## config.mk

```make
export PLATFORM = asap7
export DESIGN_NAME = mac_digit_seq
export DESIGN_NICKNAME = d
export VERILOG_FILES = /design/src/rtl/mac_pkg.sv /design/src/rtl/mac_digit_pe.sv /design/src/rtl/mac_digit_seq.sv
export SDC_FILE = /design/constraint.sdc
export NUM_CORES = 1
export LEC_CHECK = 0
export BUFFER_PORTS_ARGS = -buffer_cell BUFx3_ASAP7_75t_R
export CAP_MARGIN = 20
export CELL_PAD_IN_SITES_DETAIL_PLACEMENT = 1
export CELL_PAD_IN_SITES_GLOBAL_PLACEMENT = 2
export CORE_MARGIN = 1.2
export CORE_UTILIZATION = 42
export CORNER = BC
export CTS_CLUSTER_DIAMETER = 10
export CTS_CLUSTER_SIZE = 12
export DETAILED_ROUTE_END_ITERATION = 12
export PLACE_DENSITY = 0.89
export SLEW_MARGIN = 30
export SYNTH_ARGS = -nofsm -noshare
export SYNTH_HDL_FRONTEND = slang
export SYNTH_HIERARCHICAL = 1
export SYNTH_MINIMUM_KEEP_SIZE = 0
export SYNTH_SLANG_ARGS = --single-unit
```

## constraint.sdc

```tcl
# times in ps, capacitances in fF
create_clock -name clk -period 485 [get_ports clk]
set_clock_uncertainty 5 [all_clocks]
set_input_delay 97 -clock clk [delete_from_list [all_inputs] [get_ports clk]]
set_output_delay 97 -clock clk [all_outputs]
set_load 1 [all_outputs]
```

## src/rtl/mac_pkg.sv

```systemverilog
// mac_pkg: shared FSM state type and digit-counter sizing for the digit-serial MAC.
package mac_pkg;
  typedef enum logic [1:0] {IDLE, FEED, FLUSH} state_t;
  function automatic int cnt_w(input int n);
    return (n < 2) ? 1 : $clog2(n);
  endfunction
endpackage

```

## src/rtl/mac_digit_pe.sv

```systemverilog
// mac_digit_pe: combinational carry + a*X for one D-bit digit, signed or unsigned operands.
module mac_digit_pe #(
  parameter int M = 32,
  parameter int D = 1
) (
  input  logic [M+D:0] carry_i,
  input  logic [D-1:0] a_i,
  input  logic [M-1:0] x_i,
  input  logic         a_sgn_i,
  input  logic         x_sgn_i,
  output logic [M+D:0] sum_o
);
  logic signed [D:0]   a_s;
  logic signed [M:0]   x_s;
  logic signed [M+D:0] prod;
  assign a_s   = {a_sgn_i & a_i[D-1], a_i};
  assign x_s   = {x_sgn_i & x_i[M-1], x_i};
  // The true sum always fits M+D+1 signed bits, so modular arithmetic is exact.
  assign prod  = (M+D+1)'(a_s) * (M+D+1)'(x_s);
  assign sum_o = carry_i + prod;
endmodule

```

## src/rtl/mac_digit_seq.sv

```systemverilog
// mac_digit_seq: digit-serial A times parallel X multiplier emitting the N+M-bit product LSB digit first.
module mac_digit_seq
  import mac_pkg::*;
#(
  parameter int N = 32,
  parameter int M = 32,
  parameter int D = 1
) (
  input  logic         clk,
  input  logic         rst,
  input  logic         start,
  input  logic         sgn,
  input  logic [M-1:0] X,
  input  logic [D-1:0] a,
  input  logic         a_valid,
  output logic         busy,
  output logic [D-1:0] aX,
  output logic         aX_valid,
  output logic         aX_last
);
  localparam int C  = M + D + 1;
  localparam int CW = cnt_w((N + M) / D);
  localparam logic [CW-1:0] FEED_END = CW'(N / D - 1);
  localparam logic [CW-1:0] LAST     = CW'((N + M) / D - 1);
  if ((N % D) != 0 || (M % D) != 0) begin : g_bad_digit
    $error("mac_digit_seq: D must divide both N and M");
  end
  state_t         state_q, state_d;
  logic [M-1:0]   x_q, x_d;
  logic           sgn_q, sgn_d;
  logic [C-1:0]   carry_q, carry_d, sum;
  logic [CW-1:0]  cnt_q, cnt_d;
  logic [D-1:0]   ax_q, ax_d;
  logic           axv_q, axv_d, axl_q, axl_d;
  // Only the most significant A digit carries negative weight in signed mode.
  mac_digit_pe #(.M(M), .D(D)) u_pe (
    .carry_i (carry_q),
    .a_i     (a),
    .x_i     (x_q),
    .a_sgn_i (sgn_q && cnt_q == FEED_END),
    .x_sgn_i (sgn_q),
    .sum_o   (sum)
  );
  always_comb begin
    state_d = state_q;
    x_d     = x_q;
    sgn_d   = sgn_q;
    carry_d = carry_q;
    cnt_d   = cnt_q;
    ax_d    = ax_q;
    axv_d   = 1'b0;
    axl_d   = 1'b0;
    case (state_q)
      IDLE: if (start) begin
        x_d     = X;
        sgn_d   = sgn;
        carry_d = '0;
        cnt_d   = '0;
        state_d = FEED;
      end
      FEED: if (a_valid) begin
        ax_d    = sum[D-1:0];
        axv_d   = 1'b1;
        carry_d = $signed(sum) >>> D;
        cnt_d   = cnt_q + 1'b1;
        state_d = (cnt_q == FEED_END) ? FLUSH : FEED;
      end
      FLUSH: begin
        ax_d    = carry_q[D-1:0];
        axv_d   = 1'b1;
        carry_d = $signed(carry_q) >>> D;
        cnt_d   = cnt_q + 1'b1;
        axl_d   = (cnt_q == LAST);
        state_d = (cnt_q == LAST) ? IDLE : FLUSH;
      end
      default: state_d = IDLE;
    endcase
  end
  always_ff @(posedge clk or negedge rst) begin
    if (!rst) begin
      state_q <= IDLE;
      x_q     <= '0;
      sgn_q   <= 1'b0;
      carry_q <= '0;
      cnt_q   <= '0;
      ax_q    <= '0;
      axv_q   <= 1'b0;
      axl_q   <= 1'b0;
    end else begin
      state_q <= state_d;
      x_q     <= x_d;
      sgn_q   <= sgn_d;
      carry_q <= carry_d;
      cnt_q   <= cnt_d;
      ax_q    <= ax_d;
      axv_q   <= axv_d;
      axl_q   <= axl_d;
    end
  end
  assign busy     = state_q != IDLE;
  assign aX       = ax_q;
  assign aX_valid = axv_q;
  assign aX_last  = axl_q;
endmodule
```

==> metrics.sh <==
TIMING.FINAL.SETUP_VIOLATIONS=0
DRT_FIRST_ITER_VIOLATIONS=162
DRT_PASS1_ITERATIONS=4
SETUP-TNS-FINAL_PS=0
INSERTION_DELAY_OF_THE_LATER_CLOCKED_PIN_IN_THE_WORST_SKEW_PAIR_PS=51
DRIVE_GT1_FRAC=0.3603
POSTROUTEANTENNANETS=0
CTS_NUM_SINKS=78
DRCVIOLATIONCOUNT=0
SETUP_REPAIR_AFTER_GLOBAL_ROUTING_MISSED_ITS_MARGIN='false'
PLACED_CELL_AREA_UM2=129.7
TIMING.FMAX_GHz=2.125
CRIT_ARRIVAL_PS=501
CRIT_FAMILY='simple AND/OR/NAND/NOR gates'
FIN_UTIL=0.4655
GRT_OVERFLOW=0
TOTAL_DETAILED_ROUTING_WIRELENGTH_UM=2516
CAPTURING_INSTANCE_OR_PORT_OF_THE_CRITICAL_PATH='carry_q[33]'
REGTOREGSETUPSLACK_PS=15
SYN_AREA_PER_CELL_UM2=0.1252
CRIT_PATH_FREQUENT_CELL='AND3x1'
FINAL_PERIOD_MINUS_WORST_SETUP_SLACK_PS=470.5
GRT_MAX_DEGREE=55
STARTING_DENSITY_OF_THE_CORE=0.4295
PLACER_S_FINAL_ROUTABILITY_CONGESTION_ESTIMATE=0.5462
CRITPATHSLOWESTCELL='DFFASRHQNx1'
CTS-BUFFERS-INSERTED=9
PLACE_HPWL_UM=1884
PWR_PER_CELL_AREA_nW_PER_UM2=21480
SYN-CELL-AREA_UM2=121.9
TIMING_HOLD_VIOLATIONS_FINAL=0
CLK_PIN_SLEW_PS=23
ANTENNA_CELLS=0
ROUTE.DETAILED.WL_PER_INST_UM=2.095
FINAL_COMMON_CELL='INVx1'
SYNTHARSTFLOPSHARE=1.000
MOST-COMMON-LAYOUT-CELLS='INVx1, AO21x1, AND2x2'
REQUIRED_PS=515
HOLD_PATH_CLASS='reg2reg'
FLOW.AREA_GROWTH_FROM_SYNTHESIS_PCT=8.385
CORE_AREA_UM2=283.8
TIMING.RR.END='carry_q[33]'
NETLIST.AREA_LEADER.SHARE=0.2426
WORST-SETUP-PATH-TYPE='reg2reg'
CRITICAL_PATH_CELL_SEQUENCE='OR4x1, OR3x1, NOR2x2, BUFx10, BUFx3, AO21x1, AO21x1, XOR2x2, XOR2x2, AND2x2, AND3x1, AND3x1, AO221x1, XNOR2x2, AND3x1, INVx1, OA21x2, OAI22x1'
R2R_START='cnt_q[1]'
CTS_TREE='done'
SYNTH.DISTINCT_CELLS=42
CLK_ROOT_BUFFER_CELL='BUFx4'
POST-PLACE-WS_PS=9.943
GLOBAL_ROUTER_S_OVERALL_RESOURCE_USAGE=0.08059
YS_WARN_COUNT=33
FIRST_PASS_GRT_WIRE_LENGTH_UM=4072
NUM_VIAS=8777
CRIT_BUF_INV=3
POST_DRT_VIA_CELL_RATIO=7.308
RUN_STATUS='finished clean'
DESIGN.PORTCOUNT=42
CTS_MAX_LEVEL=3
SYNTH_CELLS=974
CPPEAKSTAGEDELAY_PS=52
CRITICAL_PATH.MAX_FANOUT=54
WORST_SETUP_PATH_STARTPOINT='cnt_q[1]'
PATH_DEPTH=18
LAYOUT.NETS=1111
WORSTSETUPENDPOINTTYPE='flip-flop'
TIMING.MAX_CAP.VIOLATIONS=0
SYNTH-SEQ-AREA-SHARE=0.2426
NUM-FILL-CELLS=1988
R2R.WORST_PATH.CELLS=18
MIN_PERIOD_OVER_PERIOD=0.9701
YS_SEQ_ELEMENTS=78
PEAKVDDDROP_mV=4.653
GRT_PASS1_VIAS=8309
DIE-HEIGHT_UM=19.44
ROWS=62
DIEWIDTH_UM=19.44
TIMING_WORST_SLEW_PIN_VALUE_PS=186.8
FINAL_AREA_UM2=132.1
POWER.STATIC_LEAKAGE_nW=78.48
SYNTH.LARGEST_AREA_CELL='DFFASRHQNx1'
SYNTH_FLOP_CELL='DFFASRHQNx1'
WORST_SETUP_PATH_START_KIND='flip-flop'
MAX-SLEW-MARGIN-REL=0.4162
CLOCKBUFFERDEPTH=2
FINAL-MAX-SLEW-VIOLATION-COUNT=0
FP.DIEAREA_UM2=377.8
SYNTH_AREA_LEADERS='DFFASRHQNx1, AO21x1, AND2x2'
HOLDWS_PS=34.09
TIMING.FINAL.WS_SETUP_PS=14.51
PLACEMENT.IO_BUFFERS=41
## state kept, by name, indices dropped and copies added, names as in the netlist
signal / flops
x_q: 32
sgn_q: 1
cnt_q: 6
aX: 1
carry_q: 34
aX_valid: 1
aX_last: 1
state_q: 2
## repair_timing
action / 4_1_cts / 5_1_grt
hold buffers: 0 / 0
setup buffers: 0 / 1
gates resized for setup: 0 / 3
endpoints found under the setup margin: 0 / 6
## layout make-up
cell class | count | area, um^2 | share of cell area
inverters | 133 | 5.934 | 0.04491
repair buffers | 55 | 5.570 | 0.04215
clock inverters | 6 | 1.021 | 0.007725
tie cells | 78 | 3.412 | 0.02582
clock buffers | 10 | 1.152 | 0.008718
flip-flops and latches | 78 | 29.57 | 0.2238
well taps | 124 | 3.616 | 0.02737
multi-input cells | 717 | 81.85 | 0.6195
## synthesized netlist by cell type (all sizes together), types with 15 or more instances
library cell	n
BUF	45
OA211	17
AO21	116
DFFASRHQN	78
AOI221	35
OA21	31
OAI21	15
MAJ	47
NAND2	47
AND2	107
XNOR2	39
XOR2	51
AND3	35
OR2	15
OR3	32
INV	133
NOR2	24
AOI21	47
## where the power goes
part	switching (W)	internal, W	total, W	leakage, nW
clock	0.000105	0.0000684	0.000173	1.39
sequential	0.0000795	0.000427	0.000506	9.10
combinational	0.00114	0.00102	0.00216	68.0
total	0.00132	0.00152	0.00284	78.5
## cell families (layout without fill, tap and decap cells)
family,after synthesis,count (layout),synth area share
buf+inv,178,204,0.08611
fa+ha+maj,48,48,0.05227
flops,78,78,0.2426
xor+xnor,90,90,0.1191
other cells,1,78,0.0003588
simple gates,292,292,0.2178
compound gates,287,287,0.2818
## stage by stage
step	power, W	cells
after detailed placement	0.002675	1184
after global placement	0.002657	1182
after floorplan	0.002496	1051
final	0.002838	1201
after CTS	0.002850	1200
after global routing	0.002964	1201
## worst min-delay path by stage
stage	depth (start not counted)	from	end
after floorplan	1	carry_q[10]	carry_q[10]
after global placement	1	carry_q[2]	carry_q[2]
after detailed placement	1	carry_q[2]	carry_q[2]
after CTS	1	carry_q[2]	carry_q[2]
after global routing	1	carry_q[2]	carry_q[2]
final	1	carry_q[2]	carry_q[2]
## layer usage
metal,wire length (um),GRT usage,vias up
M1,-,-,3439
M4,127,0.01588,23
M6,0,0,0
M2,1097,0.1951,5030
M5,31,0.01135,0
M7,0,0,-
M3,1260,0.1669,285
Power figures use the tool's default switching activity.
